File: config.mk
export PLATFORM = asap7
export DESIGN_NAME = dbus_arbiter
export DESIGN_NICKNAME = d
export VERILOG_FILES = /design/src/rtl/dbus_pkg.sv /design/src/rtl/dbus_arb_pick.sv /design/src/rtl/dbus_arbiter.sv
export SDC_FILE = /design/constraint.sdc
export NUM_CORES = 1
export LEC_CHECK = 0
export CAP_MARGIN = 10
export CORE_MARGIN = 0.75
export CORE_UTILIZATION = 40
export CORNER = BC
export CTS_BUF_LIST = BUFx4_ASAP7_75t_R BUFx8_ASAP7_75t_R BUFx16f_ASAP7_75t_R
export DETAILED_ROUTE_END_ITERATION = 6
export DONT_BUFFER_PORTS = 1
export GPL_ROUTABILITY_DRIVEN = 0
export GPL_TIMING_DRIVEN = 0
export PLACE_DENSITY = 0.61
export SYNTH_ARGS = -nofsm -noshare
export SYNTH_HDL_FRONTEND = slang
export SYNTH_SLANG_ARGS = --single-unit
File: constraint.sdc
# times in ps, capacitances in fF
create_clock -name clk -period 575 [get_ports clk]
set_input_delay 57.5 -clock clk [delete_from_list [all_inputs] [get_ports clk]]
set_output_delay 57.5 -clock clk [all_outputs]
set_load 5 [all_outputs]
File: src/rtl/dbus_pkg.sv
// Shared types and constants for the data-bus arbiter.
package dbus_pkg;

  localparam int unsigned ADDR_W = 32;
  localparam int unsigned DATA_W = 32;
  localparam int unsigned BE_W   = 4;

  localparam logic M0 = 1'b0;
  localparam logic M1 = 1'b1;

  localparam logic [3:0]  DMEM_BASE  = 4'h1;
  localparam logic [19:0] TBMAN_BASE = 20'h8000F;

  typedef enum logic [1:0] {
    IDLE   = 2'd0,
    ACCESS = 2'd1,
    RESP   = 2'd2
  } state_t;

  typedef struct packed {
    logic [ADDR_W-1:0] addr;
    logic              we;
    logic [BE_W-1:0]   be;
    logic [DATA_W-1:0] wdata;
  } cmd_t;

endpackage

File: src/rtl/dbus_arb_pick.sv
// Winner select for the two masters.
// DBUS_ARB_RR_EN defined: ties alternate (round-robin on the last winner).
// Undefined: fixed priority, M0 wins ties.
module dbus_arb_pick
  import dbus_pkg::*;
(
`ifdef DBUS_ARB_RR_EN
  input  logic clk,
  input  logic reset,
  input  logic grant,
`endif
  input  logic req0,
  input  logic req1,
  output logic winner_c
);

`ifdef DBUS_ARB_RR_EN
  logic last;

  // On a tie the master that did not win last time goes first
  always_comb begin
    winner_c = M0;
    if (req0 && req1) begin
      winner_c = ~last;
    end else if (req1) begin
      winner_c = M1;
    end
  end

  // Track the most recent winner; reset favours M0 on the first tie
  always_ff @(posedge clk or posedge reset) begin
    if (reset) begin
      last <= M1;
    end else if (grant) begin
      last <= winner_c;
    end
  end
`else
  // M1 only wins when M0 is not requesting
  always_comb begin
    winner_c = M0;
    if (!req0 && req1) begin
      winner_c = M1;
    end
  end
`endif

endmodule

File: src/rtl/dbus_arbiter.sv
// Two-master data-bus arbiter: grant, hold command until slave ready,
// return data/error; unmapped addresses and slave timeouts give err=1.
// Optional macro DBUS_ARB_RR_EN selects round-robin arbitration.
module dbus_arbiter
  import dbus_pkg::*;
#(
  parameter int unsigned TIMEOUT = 16,
  parameter int unsigned TO_W    = 5
) (
  input  logic        clk,
  input  logic        reset,
  input  logic        m0_req,
  input  logic [31:0] m0_addr,
  input  logic        m0_we,
  input  logic [3:0]  m0_be,
  input  logic [31:0] m0_wdata,
  output logic        m0_gnt,
  output logic        m0_rvalid,
  output logic [31:0] m0_rdata,
  output logic        m0_err,
  input  logic        m1_req,
  input  logic [31:0] m1_addr,
  input  logic        m1_we,
  input  logic [3:0]  m1_be,
  input  logic [31:0] m1_wdata,
  output logic        m1_gnt,
  output logic        m1_rvalid,
  output logic [31:0] m1_rdata,
  output logic        m1_err,
  output logic        s_valid,
  output logic [31:0] s_addr,
  output logic        s_we,
  output logic [3:0]  s_be,
  output logic [31:0] s_wdata,
  input  logic        s_ready,
  input  logic [31:0] s_rdata,
  input  logic        s_cs_none
);

  state_t            state, state_d;
  cmd_t              cmd_q, cmd_d;
  logic              owner_q, owner_d;
  logic [TO_W-1:0]   cnt_q, cnt_d;
  logic [DATA_W-1:0] rdata_q, rdata_d;
  logic              err_q, err_d;
  logic              any_req_c, winner_c, grant_c;
  cmd_t              m0_cmd_c, m1_cmd_c;

  assign any_req_c = m0_req | m1_req;
  assign grant_c   = (state == IDLE) & any_req_c & ~reset;
  assign m0_cmd_c  = '{addr: m0_addr, we: m0_we, be: m0_be, wdata: m0_wdata};
  assign m1_cmd_c  = '{addr: m1_addr, we: m1_we, be: m1_be, wdata: m1_wdata};

  dbus_arb_pick u_pick (
`ifdef DBUS_ARB_RR_EN
    .clk      (clk),
    .reset    (reset),
    .grant    (grant_c),
`endif
    .req0     (m0_req),
    .req1     (m1_req),
    .winner_c (winner_c)
  );

  // State, command and response registers
  always_ff @(posedge clk or posedge reset) begin
    if (reset) begin
      state   <= IDLE;
      cmd_q   <= '0;
      owner_q <= M0;
      cnt_q   <= '0;
      rdata_q <= '0;
      err_q   <= 1'b0;
    end else begin
      state   <= state_d;
      cmd_q   <= cmd_d;
      owner_q <= owner_d;
      cnt_q   <= cnt_d;
      rdata_q <= rdata_d;
      err_q   <= err_d;
    end
  end

  // Next-state: grant in IDLE, wait for ready/unmapped/timeout in ACCESS
  always_comb begin
    state_d = state;
    cmd_d   = cmd_q;
    owner_d = owner_q;
    cnt_d   = cnt_q;
    rdata_d = rdata_q;
    err_d   = err_q;
    unique case (state)
      IDLE: begin
        if (any_req_c) begin
          cmd_d   = (winner_c == M1) ? m1_cmd_c : m0_cmd_c;
          owner_d = winner_c;
          cnt_d   = '0;
          state_d = ACCESS;
        end
      end
      ACCESS: begin
        if (s_cs_none) begin
          rdata_d = '0;
          err_d   = 1'b1;
          state_d = RESP;
        end else if (s_ready) begin
          rdata_d = cmd_q.we ? '0 : s_rdata;
          err_d   = 1'b0;
          state_d = RESP;
        end else if (cnt_q == TO_W'(TIMEOUT - 1)) begin
          rdata_d = '0;
          err_d   = 1'b1;
          state_d = RESP;
        end else begin
          cnt_d = cnt_q + TO_W'(1);
        end
      end
      RESP: begin
        state_d = IDLE;
      end
      default: begin
        state_d = IDLE;
      end
    endcase
  end

  // Grants are combinational in IDLE; the slave command comes from the latch
  assign m0_gnt  = grant_c & (winner_c == M0);
  assign m1_gnt  = grant_c & (winner_c == M1);
  assign s_valid = (state == ACCESS) & ~s_cs_none;
  assign s_addr  = cmd_q.addr;
  assign s_we    = cmd_q.we;
  assign s_be    = cmd_q.be;
  assign s_wdata = cmd_q.wdata;

  // Response goes only to the owner; the other master sees zeros
  assign m0_rvalid = (state == RESP) & (owner_q == M0);
  assign m1_rvalid = (state == RESP) & (owner_q == M1);
  assign m0_rdata  = m0_rvalid ? rdata_q : '0;
  assign m1_rdata  = m1_rvalid ? rdata_q : '0;
  assign m0_err    = m0_rvalid & err_q;
  assign m1_err    = m1_rvalid & err_q;

endmodule

Word-level counts from Yosys, hierarchy flattened:

Cells that the tools add are included.
W data, S select, Z words.

* output and inout port bits: 140
* word-level logic and storage cells: 62
* register bits after elaboration: 110
* input bits: 176

* $add $sub $neg: 1
* reduce and logical (&&, ||, !) cells: 9
* equality and inequality tests: 8
* mux-type cells: 21
* bitwise logic cells: 14

Operator list (number)
* $mux W32: 6
* $mux W69: 1
* $mux W5: 4
* $pmux W5 S2: 1
* $and A1 B1 Y1: 9
* $mux W2: 4
* $ne A2 B2 Y1 const B: 4
* $reduce_and A2 Y1: 3
* $add A5 B1 Y5 const B: 1
* $eq A5 B4 Y1 const B: 1
* $reduce_and A5 Y1: 1
* $mux W1: 4
* $ne A4 B4 Y1 const B: 1
* $not A1 Y1: 4
* $pmux W2 S2: 1
* $reduce_bool A3 Y1: 1
* $eq A2 B1 Y1 const B: 1
* $eq A2 B2 Y1 const B: 1
* $logic_not A2 Y1: 1
* $reduce_bool A2 Y1: 1
* $logic_and A1 B1 Y1: 1
* $logic_not A1 Y1: 1
* $or A1 B1 Y1: 1

Depth between registers and ports, before layout:

Gate-level depths: netlist (run 1).

* depth after elaboration: 5
* gate-level depth with buffers: 6
* mapped depth without buffers: 4

By module:

A second synthesis (run 1) with hierarchy kept.

* cell total of the unflattened synthesis: 690
* area, all modules: 91.300 µm²

Modules (own cells, without submodules)
* dbus_arbiter: seq. area each 41.699 µm², cells an instance 688, instances 1, area each 91.096 µm²
* dbus_arb_pick: seq. area each 0.000 µm², cells an instance 2, instances 1, area each 0.204 µm²

Least setup slack after synthesis (run 1):

OpenSTA, ideal clock, no wires.

* path kind: input -> output
* from: input reset
* to: output m1_gnt
* data arrival time: 362.7 ps
* path buffers: 0
* data required time: 517.5 ps
* path slack: 154.8 ps
* stages on the path: 2
* cells stage by stage: INVx1 -> AND4x1

* word-level cells in the longest chain between the ends: 3

Ends and longest elaborated chain
* from (decl): line dbus_arbiter.sv:11 `input logic reset,`
* $not A1 Y1: line dbus_arbiter.sv:50 `assign grant_c = (state == IDLE) & any_req_c & ~reset;`
* $and A1 B1 Y1: line dbus_arbiter.sv:50
* $and A1 B1 Y1: line dbus_arbiter.sv:129 `assign m1_gnt = grant_c & (winner_c == M1);`
* to (decl): line dbus_arbiter.sv:26 `output logic m1_gnt,`

No other way between the ends.

Final worst setup path (run 1):

* from: register state[0]
* to: output m0_rdata[5]

* word-level cells in the longest chain between the ends: 3

Ends and longest elaborated chain
* from (decl): line dbus_arbiter.sv:40 `state_t state, state_d;`
* from (signal assigned): line dbus_arbiter.sv:75 `state <= state_d;`
* $eq A2 B2 Y1: line dbus_arbiter.sv:137 `assign m0_rvalid = (state == RESP) & (owner_q == M0);`
* $and A1 B1 Y1: line dbus_arbiter.sv:137
* $mux W32: line dbus_arbiter.sv:139 `assign m0_rdata = m0_rvalid ? rdata_q : '0;`
* to (decl): line dbus_arbiter.sv:19 `output logic [31:0] m0_rdata,`

No other way between the ends.

==> results of run 1 <==
where the power goes:
part	internal [mW]	leakage [nW]	switching, mW	total (mW)
Sequential	0.459	12.7	0.112	0.571
Clock	0.0469	1.17	0.105	0.152
Combinational	0.266	31.4	0.448	0.714
Total	0.772	45.2	0.665	1.44
timing repair:
action                                  in CTS  in global routing
setup buffers                                0                  0
endpoints found under the setup margin       0                  0
endpoints found under the hold margin        5                  4
hold buffers                                 2                  1
critical path: cells and delay by family (launching register included):
| kind | cells | cell delay [ps] |
|---|---|---|
| AND/OR/NAND/NOR | 2 | 45 |
| flip-flops | 1 | 49 |
| buffers and inverters | 4 | 69 |
metal layers:
layer  wire length, um  global-route usage
M5                 148              0.0390
M4                 263              0.0469
M6                   0                   0
M3                1000               0.182
M2                 855               0.220
M7                   0                   0
logic make-up after synthesis:
logic type | count (synthesis)
other | 1
buffers and inverters | 170
AOI/OAI and AO/OA | 189
DFF | 110
and+or+nand+nor | 226
final cells by class:
| type | count | area (sq um) | area share |
|---|---|---|---|
| sequential | 110 | 41.7 | 0.408 |
| multi-input combinational | 415 | 39.7 | 0.388 |
| inverter | 116 | 5.15 | 0.0504 |
| buffer | 54 | 4.84 | 0.0474 |
| tie | 110 | 4.81 | 0.0471 |
| tap | 110 | 3.21 | 0.0314 |
| clock inverter | 7 | 1.06 | 0.0104 |
| clock buffer | 9 | 0.919 | 0.00899 |
| timing repair buffer | 5 | 0.860 | 0.00842 |
cells in the final DEF (no fill, tap or decap), drive strengths merged, types with 5 or more instances in the layout:
master / instances
AND3: 73
AO22: 33
AO21: 77
INV: 121
NOR2: 67
OA21: 73
DFFASRHQN: 110
AND4: 5
BUF: 68
TIEHI: 110
NAND2: 72
path summary, 6_finish.rpt:
path,start,to,slack (ps),cells past startpoint
hold / removal,s_rdata[6],rdata_q[6],5,1
hold reg to reg,err_q,err_q,49,1
max in group asynchronous,reset,s_addr[15],497,4
setup reg to reg,state[0],s_wdata[8],394,6
min in group asynchronous,reset,s_wdata[13],12,3
setup / recovery,state[0],m0_rdata[5],299,6
state kept, by name, indices dropped and copies added, names as in the netlist:
signal and cells:
cnt_q 5, err_q 1, owner_q 1, rdata_q 32, s_addr 32, s_be 4
s_wdata 32, s_we 1, state 2
stage by stage:
step	setup WS (ps)	total power, mW
2_1_floorplan	155	1.22
3_3_place_gp	76.5	1.30
3_5_place_dp	356	1.30
4_1_cts	298	1.45
5_1_grt	290	1.49
6_report	299	1.44
==> impl_metrics.yaml, run 1 <==
finish:
  fin_cells: 936
  nets: 997
  fillCellCount: 1235
  drive_above_1_share: 0.195
  synthToLayoutAreaGrowth_pct: 11.9
  antenna_cells: 0
  final_area_sq_um: 102
  final_util: 0.457
drt:
  viasPerCell: 7.03
  wirelength_mm: 2.27
  via_count: 6584
  drt-initial-drc-count: 116
  drc: 0
  firstDrtPassIters: 4
  wl_per_cell_um: 2.42
  postRouteAntennaNets: 0
sta:
  finalSetupViolCount: 0
  finClkSkew_ps: 3.14
  hold_violations: 0
  max_freq_mhz: 3620
  post-route-min-period_ps: 276
  slew_viol_final: 0
  slew_headroom: 0.662
  rsz0062_at_grt: "false"
  fin_tns_setup_ps: 0
  worst_slew_pin_slew_ps: 108
  whs_ps: 4.95
  finalCritPeriodShare: 0.481
global_route:
  grt_max_degree: 57
  grt_pass1_vias: 6386
  grt_pass1_wl_mm: 3.45
  grt_overflow_total: 0
  grt.total_usage: 0.0985
floorplanning:
  dieArea_sq_um: 276
  die_w_um: 16.6
  fp.coreArea_sq_um: 224
  initial_utilization: 0.408
  dieHeight_um: 16.6
  ios: 316
  fp-row-count: 55
clocking:
  clockBufferDepth: 2
  clkTransAtPathRegs_ps: 25
  numCtsBuffers: 9
  cts_max_level: 3
  cts_tree: "built"
  clock_sinks: 110
  clk_latency_ps: 50
  clock-root-buffer: "BUFx4"
  cts_resized: 0
synthesis:
  synthSimpleGateAreaFrac: 0.221
  synth_common_cells: "113 x INVx1, 110 x DFFASRHQNx1, 77 x AO21x1"
  synth_warnings: 1
  ys_seq_area_frac: 0.456
  synth_compound_area_frac: 0.213
  ys_types: 30
  synth_top_area_frac: 0.456
  synth_seq_cells: 110
  yosys.cell_count.top_type: "INVx1"
  postSynthAreaPerCell_sq_um: 0.131
  synth-adder-area-share: 0
  yosys-top-cells-area: "DFFASRHQNx1 46%, OA21x2 8.2%, AO21x1 7.4%"
  synth_xor_xnor_area_share: 0
  ys.flop_type: "DFFASRHQNx1"
  netlist_area_sq_um: 91.4
  synth_comb_area_leader: "simple AND/OR/NAND/NOR gates"
  async_reset_ff_frac: 1.00
  synth_top_area_cell: "DFFASRHQNx1"
  synth_cells: 696
worst_hold_path:
  min_path_type: "input port to register"
setup_path:
  required_ps: 518
  arrival_ps: 219
  cp_max_fo: 10
  cp_slowest_cell: "DFFASRHQNx1"
  critPathKind: "register to primary output"
  start_kind: "register"
  slowest_delay_ps: 49
  crit_top_cell: "BUFx4f"
  cp_cell_sequence: "INVx2 > BUFx4f > OR3x1 > BUFx3 > BUFx4f > NOR2x1"
  endpoint_kind: "primary output"
outcome:
  status: "finished, final reports clean"
placement:
  io_buffers: 0
  place_area_sq_um: 100
  hpwl_mm: 1.73
  post-place-cells: 917
pwr:
  power.leakage_nw: 45.2
  power_density_mw_per_mm2: 14100
  vdd_drop_max_mv: 2.83
flow_run:
  drv_cap: 0
No activity file was read; power rests on OpenSTA's default activity.
==> run 2, diff against run 1 <==
==> constraint.sdc (replaced) <==
# times in ps, capacitances in fF
create_clock -name clk -period 260 [get_ports clk]
set_input_delay 26 -clock clk [delete_from_list [all_inputs] [get_ports clk]]
set_output_delay 26 -clock clk [all_outputs]
set_load 5 [all_outputs]
==> run 2 against run 1 <==
Net effect: critical path depth decreased by 1; sequential power increased by 120%; global-route usage rose by 0.24 points; largest cell class unchanged; design area is 17% higher.
==> impl_metrics.yaml, run 2 (synthesized netlist as in run 1, its figures left out) <==
placement:
  place_ws_ps: 73.7
  hpwl_mm: 1.72
  io_buffers: 0
  place_area_sq_um: 100
floorplanning:
  fp.coreArea_sq_um: 224
  dieHeight_um: 16.6
  ios: 316
  dieArea_sq_um: 276
  die_w_um: 16.6
  fp-row-count: 55
  initial_utilization: 0.408
global_route:
  grt_overflow_total: 0
  grt_pass1_vias: 7319
  grt_max_degree: 57
  grt_pass1_wl_mm: 3.60
  grt.total_usage: 0.101
setup_path:
  cp_max_fo: 10
  arrival_ps: 218
  critPathKind: "register to primary output"
  endpoint_kind: "primary output"
  start_kind: "register"
  required_ps: 234
pwr:
  combPwrFrac: 0.517
  switching_power_mw: 1.51
  power_density_mw_per_mm2: 28100
  swShare: 0.449
  p_int_mw: 1.86
  vdd_drop_max_mv: 7.08
  power_mw: 3.37
  p_clk_frac: 0.108
  seqPwrFrac: 0.375
  power.leakage_nw: 56.5
drt:
  via_count: 7634
  drt-initial-drc-count: 143
  viasPerCell: 6.48
  wl_per_cell_um: 2.04
  wl_m4_um: 274
  postRouteAntennaNets: 0
  drc: 0
  wl_m3_mm: 1.12
  wl_m2_um: 879
  wirelength_mm: 2.40
  firstDrtPassIters: 4
clocking:
  cts_resized: 0
  cts_tree: "built"
  clockBufferDepth: 2
  numCtsBuffers: 9
  clock-root-buffer: "BUFx4"
  clock_sinks: 110
  clk_latency_ps: 51
  clkTransAtPathRegs_ps: 25
  cts_setup_buffers: 0
  cts_max_level: 3
sta:
  post-route-min-period_ps: 244
  worst_slew_pin_slew_ps: 141
  finalSetupViolCount: 0
  slew_headroom: 0.559
  setup_slack_ps: 15.5
  finClkSkew_ps: 3.35
  max_freq_mhz: 4090
  finalCritPeriodShare: 0.940
  hold_violations: 0
  slew_viol_final: 0
  rsz0062_at_grt: "false"
finish:
  synthToLayoutAreaGrowth_pct: 31.2
  drive_above_1_share: 0.377
  layout_commonest_cell: "BUFx2"
  final_cell_mix: "275 x BUFx2, 112 x INVx1, 110 x DFFASRHQNx1, 110 x TIEHIx1, 77 x AO21x1"
  nets: 1239
  antenna_cells: 0
  final_area_sq_um: 120
worst_hold_path:
  min_path_type: "input port to asynchronous set/reset pin"
flow_run:
  drv_cap: 0
outcome:
  status: "finished, final reports clean"
-- run 2: metal layers --
metal,part of all wire,GRT usage,vias up
M1,-,-,2861
M2,0.37,0.226,4005
M3,0.47,0.195,585
M4,0.11,0.0414,183
M5,0.052,0.0347,0
M6,0,0,0
M7,0,0,-
-- run 2: what timing repair did --
| item | CTS | global route |
|---|---|---|
| endpoints found under the setup margin | 0 | 0 |
| hold endpoints to repair | 213 | 45 |
| hold buffers | 187 | 58 |
-- run 2: final cells by class --
| type | count | area, sq um |
|---|---|---|
| tie cells | 110 | 4.81 |
| inverters | 116 | 5.15 |
| flip-flops and latches | 110 | 41.7 |
| clock buffers | 11 | 1.27 |
| well taps | 110 | 3.21 |
| multi-input cells | 415 | 39.7 |
| fillers | 1258 | 104 |
| repair buffers | 247 | 18.5 |
| clock inverters | 5 | 0.714 |
| plain buffers | 54 | 4.84 |
-- run 2: final timing paths --
check,slack [ps],end,depth (start not counted),startpoint
setup / recovery,16,m1_rdata[17],5,state[1]
hold / removal,7,s_wdata[7],5,reset
setup reg to reg,71,rdata_q[2],6,state[1]
hold reg to reg,48,s_wdata[3],2,s_wdata[3]
max in group asynchronous,179,s_addr[11],6,reset
min in group clk,8,cnt_q[4],3,s_ready
-- run 2: metrics by stage --
step | hold WS, ps | utilization | std cells | setup TNS [ps]
after floorplan | 21.5 | - | 805 | 0
after global placement | 22.2 | 0.444 | 915 | -3.92
after detailed placement | 14.0 | 0.447 | 917 | 0
after CTS | -11.8 | 0.517 | 1120 | 0
after global routing | 3.73 | 0.536 | 1178 | 0
final | 7.06 | 0.536 | 1178 | 0
-- run 2: power groups by stage --
stage               logic [mW]  registers, mW  clock network [mW]
detailed placement        1.59           1.28                   0
global placement          1.58           1.28                   0
CTS                       1.73           1.26               0.372
finish                    1.74           1.26               0.363
floorplan                 1.45           1.25                   0
global route              1.82           1.28               0.390
-- run 2: worst max-delay path, cell delays in order (launching register included) --
cell and delay, ps:
DFFASRHQNx1 51, BUFx3 24, OR3x1 22, BUFx3 21, BUFx4f 23, NOR2x1 22
==> run 3, diff against run 2 <==
--- a/config.mk
+++ b/config.mk
@@ -14,7 +14,9 @@
 export DONT_BUFFER_PORTS = 1
 export GPL_ROUTABILITY_DRIVEN = 0
 export GPL_TIMING_DRIVEN = 0
+export MAX_ROUTING_LAYER = M5
 export PLACE_DENSITY = 0.61
+export SETUP_SLACK_MARGIN = 30.0
 export SYNTH_ARGS = -nofsm -noshare
 export SYNTH_HDL_FRONTEND = slang
 export SYNTH_SLANG_ARGS = --single-unit
==> run 3 against run 2 <==
Net effect: design area increased by 5.6%; critical endpoint is now m1_rdata[19]; largest power group unchanged; critical path type unchanged; setup slack improved by 15 ps; via count about the same; combinational power increased by 9.8%; utilization increased by 3.0 points; routed wire length increased by 4.5%; highest routed layer unchanged.
==> impl_metrics.yaml, run 3 (synthesized netlist as in run 1, its figures left out) <==
outcome:
  status: "finished, final reports clean"
setup_path:
  crit_end: "m1_rdata[19]"
  r2r_end: "rdata_q[2]"
  r2r_slack_ps: 48
  critPathKind: "register to primary output"
  required_ps: 234
  endpoint_kind: "primary output"
  slowest_delay_ps: 48
  crit_top_cell: "BUFx6f"
  r2r_cells: 8
  cp_max_fo: 10
  crit_start: "state[0]"
  start_kind: "register"
  r2r_start: "state[1]"
  cp_cell_sequence: "INVx2 > BUFx6f > OR3x1 > BUFx6f > BUFx12f > NOR2x2"
  arrival_ps: 204
  cp_slowest_cell: "DFFASRHQNx1"
sta:
  hold_violations: 0
  post-route-min-period_ps: 230
  slew_headroom: 0.651
  setup_slack_ps: 30.3
  slew_viol_final: 0
  rsz0062_at_grt: "true"
  finClkSkew_ps: 3.34
  finalSetupViolCount: 0
  max_freq_mhz: 4350
  worst_slew_pin_slew_ps: 112
  finalCritPeriodShare: 0.883
global_route:
  grt_pass1_vias: 7486
  grt_max_degree: 57
  grt_pass1_wl_mm: 3.77
  grt.total_usage: 0.138
  grt_overflow_total: 0
drt:
  viasPerCell: 6.40
  via_count: 7631
  postRouteAntennaNets: 0
  wl_m2_um: 952
  drt-initial-drc-count: 164
  top_layer_used: "M5"
  wl_per_cell_um: 2.10
  wl_m3_mm: 1.19
  drc: 0
  firstDrtPassIters: 4
  wirelength_mm: 2.51
  wl_m4_um: 228
finish:
  final_cell_mix: "275 x BUFx2, 110 x INVx1, 110 x DFFASRHQNx1, 110 x TIEHIx1, 77 x AO21x1"
  final_util: 0.566
  multiInputGateArea_sq_um: 43.0
  synthToLayoutAreaGrowth_pct: 38.6
  nets: 1253
  fin_cells: 1192
  seq_area_sq_um: 41.7
  antenna_cells: 0
  fillCellCount: 1178
  drive_above_1_share: 0.441
  final_area_sq_um: 127
  layout_commonest_cell: "BUFx2"
clocking:
  clock_sinks: 110
  clock-root-buffer: "BUFx4"
  numCtsBuffers: 9
  clockBufferDepth: 2
  clk_latency_ps: 50
  cts_max_level: 3
  clkTransAtPathRegs_ps: 25
  cts_tree: "built"
pwr:
  power.leakage_nw: 64.0
  vdd_drop_max_mv: 7.11
  power_density_mw_per_mm2: 28300
  power_mw: 3.58
placement:
  hpwl_mm: 1.72
  place_ws_ps: 73.6
  io_buffers: 0
  post-place-cells: 917
  place_area_sq_um: 100
flow_run:
  drv_cap: 0
floorplanning:
  die_w_um: 16.6
  ios: 316
  initial_utilization: 0.408
  fp-row-count: 55
  fp.coreArea_sq_um: 224
  dieArea_sq_um: 276
  dieHeight_um: 16.6
worst_hold_path:
  min_path_type: "input port to asynchronous set/reset pin"
[run 3: cell type report]
class                   instances  share of cell area
flip-flops and latches        110               0.329
tie cells                     110              0.0380
repair buffers                261               0.164
well taps                     110              0.0253
clock inverters                 5             0.00564
plain buffers                  54              0.0463
inverters                     116              0.0412
multi-input cells             415               0.340
clock buffers                  11              0.0100
[run 3: layer usage]
metal / GRT usage / vias up
M5: 0.0363 / 0
M1: - / 2889
M3: 0.205 / 538
M6: - / 0
M7: - / -
M2: 0.242 / 4028
M4: 0.0363 / 176
[run 3: worst min-delay path by stage]
stage | from | to | cells after the start
2_1_floorplan | s_ready | err_q | 1
3_3_place_gp | s_ready | err_q | 1
3_5_place_dp | reset | s_wdata[7] | 1
4_1_cts | m0_addr[25] | s_addr[25] | 2
5_1_grt | m1_addr[3] | s_addr[3] | 4
6_report | reset | s_wdata[7] | 5
[run 3: through the flow]
stage | TNS, ps | hold WS (ps)
4_1_cts | 0 | -11.6
6_report | 0 | 6.87
5_1_grt | 0 | 3.71
3_3_place_gp | -4.12 | 22.2
2_1_floorplan | 0 | 21.5
3_5_place_dp | 0 | 14.0
[run 3: where the power goes]
group | internal (mW) | total (mW) | switching, mW
logic | 0.809 | 1.91 | 1.10
clock network | 0.134 | 0.364 | 0.230
registers | 1.01 | 1.30 | 0.289
[run 3: worst max-delay path: cells and delay by family (launching register included)]
| family | cells | cell delay, ps |
|---|---|---|
| buffers and inverters | 4 | 63 |
| flip-flops | 1 | 48 |
| AND/OR/NAND/NOR | 2 | 36 |
[run 3: timing repair]
item                       CTS  global route
hold endpoints to repair   213            43
gates cloned                 7             0
setup buffers                5             2
setup endpoints to repair   60            60
pin swaps                    1             0
resized for setup           97             4
hold buffers               191            54
